`src/rtl/stage_if_if.sv`:
```
// Bundle between the fetch stage and its neighbours: hazard/redirect inputs,
// instruction-memory handshake and the registered IF/ID-facing outputs.
interface stage_if_if;
  logic        freeze;
  logic        branchTaken;
  logic [31:0] branchAddr;
  logic        imemReq;
  logic [31:0] imemAddr;
  logic        imemReady;
  logic [31:0] imemRdata;
  logic [31:0] pcOut;
  logic [31:0] inst;
  logic        instValid;

  modport master (
    input  freeze, branchTaken, branchAddr, imemReady, imemRdata,
    output imemReq, imemAddr, pcOut, inst, instValid
  );

  modport slave (
    output freeze, branchTaken, branchAddr, imemReady, imemRdata,
    input  imemReq, imemAddr, pcOut, inst, instValid
  );
endinterface

```
`src/rtl/stage_if.sv`:
```
// Instruction-fetch stage: PC, variable-latency imem handshake, output buffer
// plus one-entry skid buffer, freeze handling and branch redirect with squash.
//
// state | meaning
// IDLE  | no request; next edge starts a fetch at pc
// BUSY  | request at reqAddr held until imemReady
// SKID  | output frozen and skid entry full; no request
// DRAIN | squashed fetch still outstanding; its data is discarded
module stage_if #(
  parameter logic [31:0] RESET_PC = 32'h0000_0000
) (
  input  logic       clk,
  input  logic       rst,
  stage_if_if.master bus
);

  typedef enum logic [1:0] {
    ST_IDLE  = 2'd0,
    ST_BUSY  = 2'd1,
    ST_SKID  = 2'd2,
    ST_DRAIN = 2'd3
  } state_e;

  state_e      state_q, state_d;
  logic [31:0] pc_q, pc_d;
  logic [31:0] req_addr_q, req_addr_d;
  logic [31:0] buf_pc_q, buf_pc_d;
  logic [31:0] buf_inst_q, buf_inst_d;
  logic        buf_valid_q, buf_valid_d;
  logic [31:0] sk_pc_q, sk_pc_d;
  logic [31:0] sk_inst_q, sk_inst_d;

  logic        consume;
  logic [31:0] req_next;
  logic [31:0] target;

  always_ff @(posedge clk or posedge rst) begin
    if (rst) begin
      state_q     <= ST_IDLE;
      pc_q        <= RESET_PC;
      req_addr_q  <= RESET_PC;
      buf_pc_q    <= 32'd0;
      buf_inst_q  <= 32'd0;
      buf_valid_q <= 1'b0;
      sk_pc_q     <= 32'd0;
      sk_inst_q   <= 32'd0;
    end else begin
      state_q     <= state_d;
      pc_q        <= pc_d;
      req_addr_q  <= req_addr_d;
      buf_pc_q    <= buf_pc_d;
      buf_inst_q  <= buf_inst_d;
      buf_valid_q <= buf_valid_d;
      sk_pc_q     <= sk_pc_d;
      sk_inst_q   <= sk_inst_d;
    end
  end

  always_comb begin
    state_d     = state_q;
    pc_d        = pc_q;
    req_addr_d  = req_addr_q;
    buf_pc_d    = buf_pc_q;
    buf_inst_d  = buf_inst_q;
    buf_valid_d = buf_valid_q;
    sk_pc_d     = sk_pc_q;
    sk_inst_d   = sk_inst_q;

    consume  = buf_valid_q & ~bus.freeze;
    req_next = req_addr_q + 32'd4;
    target   = bus.branchAddr & 32'hFFFF_FFFC;

    if (consume) begin
      buf_valid_d = 1'b0;
    end

    unique case (state_q)
      ST_IDLE: begin
        req_addr_d = pc_q;
        state_d    = ST_BUSY;
      end
      ST_BUSY: begin
        if (bus.imemReady) begin
          pc_d = req_next;
          if (!buf_valid_q || consume) begin
            buf_pc_d    = req_next;
            buf_inst_d  = bus.imemRdata;
            buf_valid_d = 1'b1;
            req_addr_d  = req_next;
          end else begin
            sk_pc_d   = req_next;
            sk_inst_d = bus.imemRdata;
            state_d   = ST_SKID;
          end
        end
      end
      ST_SKID: begin
        if (consume) begin
          buf_pc_d    = sk_pc_q;
          buf_inst_d  = sk_inst_q;
          buf_valid_d = 1'b1;
          req_addr_d  = pc_q;
          state_d     = ST_BUSY;
        end
      end
      ST_DRAIN: begin
        if (bus.imemReady) begin
          req_addr_d = pc_q;
          state_d    = ST_BUSY;
        end
      end
      default: state_d = ST_IDLE;
    endcase

    // Redirect wins over freeze and over any buffer movement this edge.
    // A squashed fetch that completes on the redirect edge needs no drain.
    if (bus.branchTaken) begin
      buf_valid_d = 1'b0;
      pc_d        = target;
      if ((state_q == ST_BUSY || state_q == ST_DRAIN) && !bus.imemReady) begin
        req_addr_d = req_addr_q;
        state_d    = ST_DRAIN;
      end else begin
        req_addr_d = target;
        state_d    = ST_BUSY;
      end
    end
  end

  assign bus.imemReq   = (state_q == ST_BUSY) || (state_q == ST_DRAIN);
  assign bus.imemAddr  = req_addr_q;
  assign bus.pcOut     = buf_pc_q;
  assign bus.inst      = buf_inst_q;
  assign bus.instValid = buf_valid_q;

endmodule

```
`src/flat_wrapper.sv`:
```
// flat-port wrapper written by rule: the top's interface ports become plain ports
module stage_if_flat 
#(
  parameter logic [31:0] RESET_PC = 32'h0000_0000
)
  (clk, rst, bus_freeze, bus_branchTaken, bus_branchAddr, bus_imemReady, bus_imemRdata, bus_imemReq, bus_imemAddr, bus_pcOut, bus_inst, bus_instValid);
  stage_if_if bus_i ();
  input  logic clk;
  input  logic rst;
  input wire logic [$bits(bus_i.freeze)-1:0] bus_freeze;
  input wire logic [$bits(bus_i.branchTaken)-1:0] bus_branchTaken;
  input wire logic [$bits(bus_i.branchAddr)-1:0] bus_branchAddr;
  input wire logic [$bits(bus_i.imemReady)-1:0] bus_imemReady;
  input wire logic [$bits(bus_i.imemRdata)-1:0] bus_imemRdata;
  output wire logic [$bits(bus_i.imemReq)-1:0] bus_imemReq;
  output wire logic [$bits(bus_i.imemAddr)-1:0] bus_imemAddr;
  output wire logic [$bits(bus_i.pcOut)-1:0] bus_pcOut;
  output wire logic [$bits(bus_i.inst)-1:0] bus_inst;
  output wire logic [$bits(bus_i.instValid)-1:0] bus_instValid;
  assign bus_i.freeze = bus_freeze;
  assign bus_i.branchTaken = bus_branchTaken;
  assign bus_i.branchAddr = bus_branchAddr;
  assign bus_i.imemReady = bus_imemReady;
  assign bus_i.imemRdata = bus_imemRdata;
  assign bus_imemReq = bus_i.imemReq;
  assign bus_imemAddr = bus_i.imemAddr;
  assign bus_pcOut = bus_i.pcOut;
  assign bus_inst = bus_i.inst;
  assign bus_instValid = bus_i.instValid;
  stage_if #(.RESET_PC(RESET_PC)) u_core (.clk(clk), .rst(rst), .bus(bus_i));
endmodule
```
`config.mk`:
```
export PLATFORM = ihp-sg13g2
export DESIGN_NAME = stage_if_flat
export DESIGN_NICKNAME = d
export VERILOG_FILES = /design/src/rtl/stage_if_if.sv /design/src/rtl/stage_if.sv /design/src/flat_wrapper.sv
export SDC_FILE = /design/constraint.sdc
export NUM_CORES = 1
export LEC_CHECK = 0
export BUFFER_PORTS_ARGS = -buffer_cell sg13g2_buf_2
export CAP_MARGIN = 20
export CELL_PAD_IN_SITES_DETAIL_PLACEMENT = 0
export CELL_PAD_IN_SITES_GLOBAL_PLACEMENT = 1
export CORE_ASPECT_RATIO = 0.6
export CORE_MARGIN = 20
export CORE_UTILIZATION = 46
export CTS_BUF_LIST = sg13g2_buf_16
export CTS_CLUSTER_SIZE = 8
export DETAILED_ROUTE_END_ITERATION = 10
export GPL_ROUTABILITY_DRIVEN = 1
export GPL_TIMING_DRIVEN = 0
export PLACE_DENSITY = 0.83
export RECOVER_POWER = 25
export SLEW_MARGIN = 20
export SYNTH_ARGS = -nofsm -noshare
export SYNTH_HDL_FRONTEND = slang
export SYNTH_SLANG_ARGS = --single-unit
```
`constraint.sdc`:
```
create_clock -name clk -period 4.7 [get_ports clk]
set_input_delay 0.235 -clock clk [delete_from_list [all_inputs] [get_ports clk]]
set_output_delay 0.235 -clock clk [all_outputs]
set_load 0.05 [all_outputs]
```
==> flow_summary.toml, run 1 <==
[pwr]
clockPowerShare = 0.350
total_power_mw = 6.09
power.density_mw_per_mm2 = 273
swShare = 0.242
ir_worst_vdd_mv = 3.56
leakagePower_nw = 1110
p_sw_mw = 1.47
p_int_mw = 4.61
comb_power_share = 0.173
seqPwrFrac = 0.477

[outcome]
violations = "max-fanout violations"
outcome = "complete, but fails checks"

[global_route]
grt_pass1_wl_microns = 72800
grt_overflow = 0
antenna_found_initial = 0
grt_pass1_vias = 9417
grt_max_degree = 17
globalRouteTotalUtil = 0.114

[placement]
dp_hpwl_microns = 40100
gp_congestion = 0.544
pre_cts_slack_ns = 2.46
numPortBuffers = 162
placed_cell_area_sq_mm = 0.0202

[synth]
synth_ff_type = "dfrbpq_1"
netlist_instances = 992
synth_fp_nets = 1061
synthMuxAreaShare = 0.117
synth_cell_types = 30
synth_area_per_cell_sq_um = 18.1
ys_seq_area_frac = 0.531
synth_xor_area_frac = 0.0169
synth_compound_area_frac = 0.122
synthTopCellsByArea = "dfrbpq_1 (53%), mux2_1 (12%), o21ai_1 (5.1%), a21oi_1 (3.4%), nor2_1 (2.9%)"
synth_comb_area_leader = "simple AND/OR/NAND/NOR gates"
ys_seq_elements = 195
synth_area_leader_cell = "dfrbpq_1"
synth.top_cell.area_share = 0.531
syn-cell-area_sq_mm = 0.0180
yosys.area_share.simple = 0.156
synth_warnings = 1

[setup_path]
path_class = "register to register"
critPathTopFamily = "buffers and inverters"
cp.required_ns = 4.83
setup.worst_path.start_class = "register"
r2r_end = "u_core.bus.pcOut[15]"
critical_path_buf_inv_count = 10
cp.depth = 14
cp-end-kind = "register"
cp_max_fo = 8
worstPathCellList = "buf_4 -> buf_1 -> nand3b_1 -> buf_4 -> buf_1 -> nor2b_1 -> buf_2 -> buf_1 -> nor2_1 -> buf_2 -> buf_1 -> buf_2 -> buf_1 -> a221oi_1"
crit_top_cell = "buf_1"
reg2reg_depth = 14
rr_startpoint = "u_core.state_q[0]"
critPathArrivalTime_ns = 2.44
crit_path_top_delay_cell = "buf_1"
r2r_slack_ns = 2.39
cp_slowest_stage_delay_ns = 0.21

[sta]
setup_viol = 0
tightest_slew_ns = 0.497
finalCritPeriodShare = 0.492
grt_setup_unrepaired = "no"
drv_fanout = 1
final-hold-violation-count = 0
min_period_ns = 2.31
fmax_mhz = 433
slew_viol_final = 0
fin_skew_ns = 0.00770
setup_slack_ns = 2.39
slew_headroom = 0.802
final.setup.tns_ns = 0

[detailed_routing]
avgRoutedWirePerCell_microns = 38.4
route.detailed.drc = 0
wl_microns = 50200
postRouteAntennaNets = 0
viasPerCell = 6.80
drt-initial-drc-count = 521
vias = 8901
first_pass_iters = 7

[floorplan]
chipHeight_microns = 193
taps = 0
core_sq_mm = 0.0376
die_x_microns = 295
dieArea_sq_mm = 0.0571
std_cell_rows = 39
io_pins = 167
initial_core_util = 0.479

[cts]
cts_buffer_depth = 3
clk_pin_slew_ns = 0.02
htree_levels = 5
insertion_delay_ns = 0.29
root_buffer = "buf_16"
postCtsSetupRepairBufs = 0
cts_resized = 0
numCtsBuffers = 49
ctsHoldBuffers = 0
cts_sinks = 195
cts_tree = "done"

[hold_path]
min_to = "u_core.pc_q[4]"
min_path_type = "input port to register"
whs_path_depth = 3
min_from = "bus_branchAddr[4]"

[finish]
drive_above_1_share = 0.138
syn2layout_area_growth_pct = 24.0
antenna_cells = 0
final_core_util = 0.594
post-route-cell-area_sq_mm = 0.0223
fin_nets = 1377
fillerInstances = 1991
layout_common_cells = "buf_1 (236), dfrbpq_1 (195), buf_2 (118), mux2_1 (116), o21ai_1 (101)"
final_common_cell = "buf_1"

[job]
maxCapViolCount = 0
cell usage after synthesis (2+ instances only):
cell      count
a21o_1        8
a21oi_1      67
a221oi_1     21
a22oi_1      25
and3_1        5
buf_1        58
buf_2        31
buf_4        10
buf_8         2
dfrbpq_1    195
inv_1        25
mux2_1      116
nand2_1      67
nand2b_1     18
nand3_1      39
nand3b_1      3
nand4_1      35
nor2_1       72
nor2b_1      14
nor3_1       24
nor4_1       14
o21ai_1     101
or4_1        16
xnor2_1      11
xor2_1       10
worst reg2reg max path, stage delays in order, from the launching register on:
cell and delay (ns):
dfrbpq_1 0.18, buf_4 0.10, buf_1 0.16, nand3b_1 0.14, buf_4 0.12, buf_1 0.15, nor2b_1 0.08, buf_2 0.11
buf_1 0.21, nor2_1 0.09, buf_2 0.10, buf_1 0.18, buf_2 0.16, buf_1 0.18, a221oi_1 0.20
stage by stage:
stage	hold WS (ns)	std cells
6_report	0.123	1309
3_5_place_dp	0.276	1257
3_3_place_gp	0.270	1154
4_1_cts	0.0919	1309
5_1_grt	0.105	1309
2_1_floorplan	0.262	992
cells by family after synthesis:
kind of cell | count (synthesis)
XOR/XNOR | 21
AO/OA/AOI/OAI | 222
buffers and inverters | 126
flip-flops | 195
AND/OR/NAND/NOR | 312
multiplexers | 116
sequential cells by signal (all words and copies together) (netlist names):
register,count
u_core.bus.instValid,1
u_core.sk_pc_q,32
u_core.state_q,2
u_core.bus.imemAddr,32
u_core.pc_q,32
u_core.sk_inst_q,32
u_core.bus.inst,32
u_core.bus.pcOut,32
per-layer routing:
| layer | up-vias | wire [microns] | track usage |
|---|---|---|---|
| Metal3 | 287 | 26000 | 0.216 |
| Metal5 | - | 708 | 0.00499 |
| Metal2 | 4238 | 22000 | 0.235 |
| Metal1 | 4335 | - | - |
| Metal4 | 41 | 1560 | 0.00248 |
power by group through the flow:
stage	registers, mW	clock network [mW]	logic, mW
floorplan	3.20	0	0.425
global placement	2.95	0	1.03
detailed placement	2.92	0	1.08
CTS	2.91	2.13	1.09
global route	2.94	2.20	1.13
finish	2.90	2.13	1.05
how the worst max path moves through the flow:
stage | start | to | slack, ns
after floorplan | rst | u_core.bus.imemAddr[0] | 0.95
after global placement | rst | u_core.bus.pcOut[16] | -0.58
after detailed placement | u_core.state_q[0] | u_core.bus.pcOut[15] | 2.46
after CTS | u_core.state_q[0] | u_core.bus.pcOut[15] | 2.42
after global routing | u_core.state_q[0] | u_core.bus.pcOut[15] | 2.24
final | u_core.state_q[0] | u_core.bus.pcOut[15] | 2.39
final cells by class:
cell class | count | area (sq um) | area share
plain buffers | 101 | 894 | 0.0401
repair buffers | 265 | 2080 | 0.0932
inverters | 25 | 136 | 0.00610
multi-input cells | 671 | 7420 | 0.332
clock inverters | 3 | 16.3 | 0.000731
flip-flops and latches | 195 | 9550 | 0.428
clock buffers | 49 | 2220 | 0.0996
No activity file was read; power rests on OpenSTA's default activity.
==> run 2, diff against run 1 <==
- CORE_UTILIZATION: 46 -> 42
- PLACE_DENSITY: 0.83 -> 0.79
- clock period: 4.7 -> 1.9 ns (I/O delays scaled with it)
==> flow_summary.toml, run 2 (synthesis gave the netlist of run 1 again) <==
[sta]
fmax_mhz = 530
whs_ns = 0.0236
drv_fanout = 1
min_period_ns = 1.89
slew_viol_final = 0
final-hold-violation-count = 0
tightest_slew_ns = 0.593
fin_skew_ns = 0.00640
setup_viol = 0
finalCritPeriodShare = 0.992
slew_headroom = 0.764

[global_route]
grt.metal3_usage = 0.206
grt_max_degree = 17
use_metal4 = 0.00163
antenna_found_initial = 0
grt_pass1_wl_microns = 74100
grt-busiest-layer = "Metal2"
grt_pass1_vias = 9645
grtUsagemetal2 = 0.222
grt_overflow = 0
globalRouteTotalUtil = 0.108

[pwr]
p_sw_mw = 3.67
leakagePower_nw = 1310
seqPwrFrac = 0.473
swShare = 0.241
ir_worst_vdd_mv = 19.2
clockPowerShare = 0.345
p_int_mw = 11.6
total_power_mw = 15.2
comb_power_share = 0.182
power.density_mw_per_mm2 = 650

[finish]
multi_input_area_sq_mm = 0.00744
seq_area_sq_mm = 0.00955
syn2layout_area_growth_pct = 30.1
fillerInstances = 2158
final_common_cell = "buf_2"
antenna_cells = 0
fin_nets = 1434
layout_common_cells = "buf_2 (205), dfrbpq_1 (195), buf_1 (150), mux2_1 (116), o21ai_1 (101)"
drive_above_1_share = 0.204

[job]
maxCapViolCount = 0

[setup_path]
cp.required_ns = 2.07
cp_slowest_stage_delay_ns = 0.25
r2r_end = "u_core.bus.pcOut[20]"
worstPathCellList = "buf_8 -> buf_2 -> nand4_1 -> buf_4 -> buf_1 -> nor3_2 -> nand4_1 -> buf_1 -> or4_1 -> nand4_1"
r2r_slack_ns = 0.01
critPathArrivalTime_ns = 2.05
crit_top_cell = "nand4_1"
critPathTopFamily = "simple AND/OR/NAND/NOR gates"
cp_max_fo = 8
rr_startpoint = "u_core.bus.imemAddr[9]"
cp-end-kind = "register"
critical_path_buf_inv_count = 5
path_class = "register to register"
reg2reg_depth = 10
setup.worst_path.start_class = "register"
crit_path_top_delay_cell = "or4_1"

[placement]
dp_hpwl_microns = 40500
gp_congestion = 0.517
numPortBuffers = 162

[cts]
cts_tree = "done"
numCtsBuffers = 49
cts_sinks = 195
clk_pin_slew_ns = 0.02
root_buffer = "buf_16"
htree_levels = 5
cts_buffer_depth = 3
insertion_delay_ns = 0.29

[floorplan]
initial_core_util = 0.435
dieArea_sq_mm = 0.0616
taps = 0
chipHeight_microns = 200
io_pins = 167
die_x_microns = 307
core_sq_mm = 0.0414
std_cell_rows = 41

[outcome]
violations = "max-fanout violations"
outcome = "complete, but fails checks"

[detailed_routing]
wl_microns = 51700
avgRoutedWirePerCell_microns = 37.9
viasPerCell = 6.74
vias = 9211
drt-initial-drc-count = 557
route.detailed.drc = 0
postRouteAntennaNets = 0
first_pass_iters = 5

[hold_path]
min_from = "bus_branchAddr[12]"
min_path_type = "input port to register"
min_to = "u_core.pc_q[12]"
whs_path_depth = 3
-- run 2: cell types whose count changed in the layout (fill, tap and decap cells not counted), sizes merged --
cell / delta
dlygate4sd3: +50
buf: +7
-- run 2: what timing repair did --
action                                 CTS  global route
pin swaps                                3             2
gates resized for setup                 17            15
hold buffers                            50             0
endpoints found under the hold margin   50             0
setup endpoints to repair               63            62
setup buffers                            3             3
-- run 2: per-layer routing --
| metal | vias up | wire length, microns |
|---|---|---|
| Metal2 | 4415 | 22900 |
| Metal1 | 4443 | - |
| Metal5 | - | 445 |
| Metal4 | 22 | 1730 |
| Metal3 | 331 | 26700 |
-- run 2: area by class of cell --
type	instances	area share
Buffer	101	0.0386
Clock inverter	3	0.000697
Timing Repair Buffer	322	0.134
Inverter	25	0.00581
Multi-Input combinational cell	671	0.318
Clock buffer	49	0.0949
Sequential cell	195	0.408
-- run 2: through the flow --
| stage | TNS (ns) | instances | cell area [sq um] | worst slack (ns) | utilization |
|---|---|---|---|---|---|
| floorplan | 0 | 992 | 18000 | 0.406 | - |
| detailed placement | -7.79 | 1258 | 20200 | -0.312 | 0.489 |
| global route | -0.0527 | 1366 | 23400 | -0.0170 | 0.566 |
| global placement | 0 | 1154 | 19500 | 0.177 | 0.471 |
| finish | 0 | 1366 | 23400 | 0.0149 | 0.566 |
| CTS | 0 | 1363 | 23400 | 0.000904 | 0.565 |
-- run 2: tightest hold or removal path, stage by stage --
cell     delay (ns)
buf_2          0.06
nand2_1        0.06
o21ai_1        0.05
-- run 2: power groups by stage --
stage	sequential (mW)	clock, mW	combinational, mW
floorplan	7.87	0	1.05
global placement	7.21	0	2.57
detailed placement	7.22	0	2.67
CTS	7.20	5.26	2.76
global route	7.27	5.44	2.94
finish	7.20	5.26	2.77
-- run 2: how the worst max path moves through the flow --
| stage | from | end | slack (ns) | cells past startpoint |
|---|---|---|---|---|
| floorplan | u_core.bus.imemAddr[9] | u_core.bus.imemAddr[30] | 0.41 | 8 |
| global placement | rst | u_core.bus.pcOut[22] | 0.18 | 2 |
| detailed placement | u_core.state_q[0] | u_core.bus.pcOut[9] | -0.31 | 14 |
| CTS | u_core.state_q[0] | u_core.bus.inst[0] | 0.0009 | 10 |
| global route | u_core.bus.imemAddr[9] | u_core.bus.pcOut[20] | -0.02 | 10 |
| finish | u_core.bus.imemAddr[9] | u_core.bus.pcOut[20] | 0.01 | 10 |
==> run 3, diff against run 2 <==
- BUFFER_PORTS_ARGS: -buffer_cell sg13g2_buf_2 -> unset
- CORE_UTILIZATION: 42 -> 46
- DONT_BUFFER_PORTS: unset -> 1
==> flow_summary.toml, run 3 (synthesis gave the netlist of run 1 again) <==
[global_route]
grt_overflow = 0
grt_pass1_vias = 9128
grt_max_degree = 17
globalRouteTotalUtil = 0.116
grt_pass1_wl_microns = 73400
antenna_found_initial = 0

[pwr]
ir_worst_vdd_mv = 21.5
power.density_mw_per_mm2 = 665
leakagePower_nw = 1130

[finish]
final_core_util = 0.600
final_common_cell = "dfrbpq_1"
fillerInstances = 1842
syn2layout_area_growth_pct = 25.2
fin_nets = 1304
seq_area_sq_mm = 0.00958
drive_above_1_share = 0.126
multi_input_area_sq_mm = 0.00749
layoutNonFillerInstCount = 1236
layout_common_cells = "dfrbpq_1 (179), buf_1 (151), mux2_1 (116), o21ai_1 (101), nor2_1 (70)"
antenna_cells = 0

[floorplan]
std_cell_rows = 39
core_sq_mm = 0.0376
dieArea_sq_mm = 0.0571
die_x_microns = 295
initial_core_util = 0.479
chipHeight_microns = 193
io_pins = 167
taps = 0

[cts]
clk_pin_slew_ns = 0.02
cts_tree = "done"
cts_buffer_depth = 3
insertion_delay_ns = 0.30
root_buffer = "buf_16"
htree_levels = 5
numCtsBuffers = 49
cts_sinks = 195

[sta]
tightest_slew_ns = 0.571
fin_skew_ns = 0.0101
slew_viol_final = 0
drv_fanout = 1
fmax_mhz = 535
final-hold-violation-count = 0
finalCritPeriodShare = 0.984
setup_viol = 0
whs_ns = 0.0239
min_period_ns = 1.87
slew_headroom = 0.772

[detailed_routing]
wl_metal4_microns = 1440
wl_microns = 51600
route.detailed.drc = 0
postRouteAntennaNets = 0
avgRoutedWirePerCell_microns = 41.7
drt-initial-drc-count = 626
first_pass_iters = 5
dr_wl_metal3_microns = 26500
vias = 8794
route.layer.metal2.wl_microns = 23200
viasPerCell = 7.11

[outcome]
outcome = "complete, but fails checks"
violations = "max-fanout violations"

[setup_path]
r2r_end = "u_core.bus.pcOut[18]"
cp.required_ns = 2.05
rr_startpoint = "u_core.bus.imemAddr[9]"
reg2reg_depth = 10
cp-end-kind = "register"
critPathArrivalTime_ns = 2.02
cp_max_fo = 8
r2r_slack_ns = 0.03
setup.worst_path.start_class = "register"
path_class = "register to register"

[job]
maxCapViolCount = 0

[placement]
numPortBuffers = 0
dp_hpwl_microns = 39700
dp_cells = 1096
gp_congestion = 0.531

[hold_path]
min_to = "u_core.bus.inst[17]"
min_from = "bus_imemRdata[17]"
whs_path_depth = 2
min_path_type = "input port to register"
## run 3: area by class of cell
cell class / instances / area share
inverters: 25 / 0.00604
multi-input cells: 671 / 0.332
flip-flops and latches: 195 / 0.425
plain buffers: 101 / 0.0413
repair buffers: 192 / 0.0957
clock inverters: 3 / 0.000725
clock buffers: 49 / 0.0986
## run 3: worst max-delay path by stage
stage	from	to
2_1_floorplan	u_core.bus.imemAddr[9]	u_core.bus.imemAddr[30]
3_3_place_gp	u_core.bus.imemAddr[3]	u_core.bus.pcOut[12]
3_5_place_dp	u_core.state_q[0]	u_core.bus.pcOut[9]
4_1_cts	u_core.state_q[0]	u_core.bus.pcOut[17]
5_1_grt	u_core.bus.imemAddr[24]	u_core.bus.pcOut[31]
6_report	u_core.bus.imemAddr[9]	u_core.bus.pcOut[18]
## run 3: worst max-delay path: stages (launching register included)
cell and delay (ns):
dfrbpq_2 0.26, buf_8 0.12, buf_4 0.12, nand4_1 0.14
buf_4 0.14, buf_2 0.14, nor3_2 0.21, buf_1 0.12
nand2_1 0.11, xnor2_1 0.24, a221oi_1 0.13
## run 3: metrics by stage
| step | setup TNS, ns | instance area (sq um) | power [mW] | setup WS [ns] |
|---|---|---|---|---|
| after global routing | -0.0400 | 22500 | 15.4 | -0.0220 |
| after CTS | 0 | 22300 | 14.9 | 0.00148 |
| after detailed placement | -37.97 | 18800 | 9.55 | -0.554 |
| after global placement | -0.00580 | 18000 | 9.44 | -0.00580 |
| after floorplan | 0 | 18000 | 8.92 | 0.406 |
| final | 0 | 22500 | 15.0 | 0.0302 |
## run 3: routing by layer
layer   vias up  part of all wire  global-route usage
Metal1     4194                 -                   -
Metal2     4280              0.45               0.243
Metal3      272              0.51               0.220
Metal4       48             0.028             0.00194
Metal5        -            0.0077             0.00143
## run 3: power by group
part           switching (mW)  internal, mW  total [mW]
clock                    1.51          3.74        5.25
combinational           0.885         0.795        1.68
sequential               1.22          6.84        8.06
## run 3: timing repair
item / CTS / global route
hold buffers: 64 / 0
endpoints found under the setup margin: 168 / 118
resized for setup: 41 / 32
setup buffers: 15 / 9
endpoints found under the hold margin: 92 / 0
pin swaps: 4 / 6
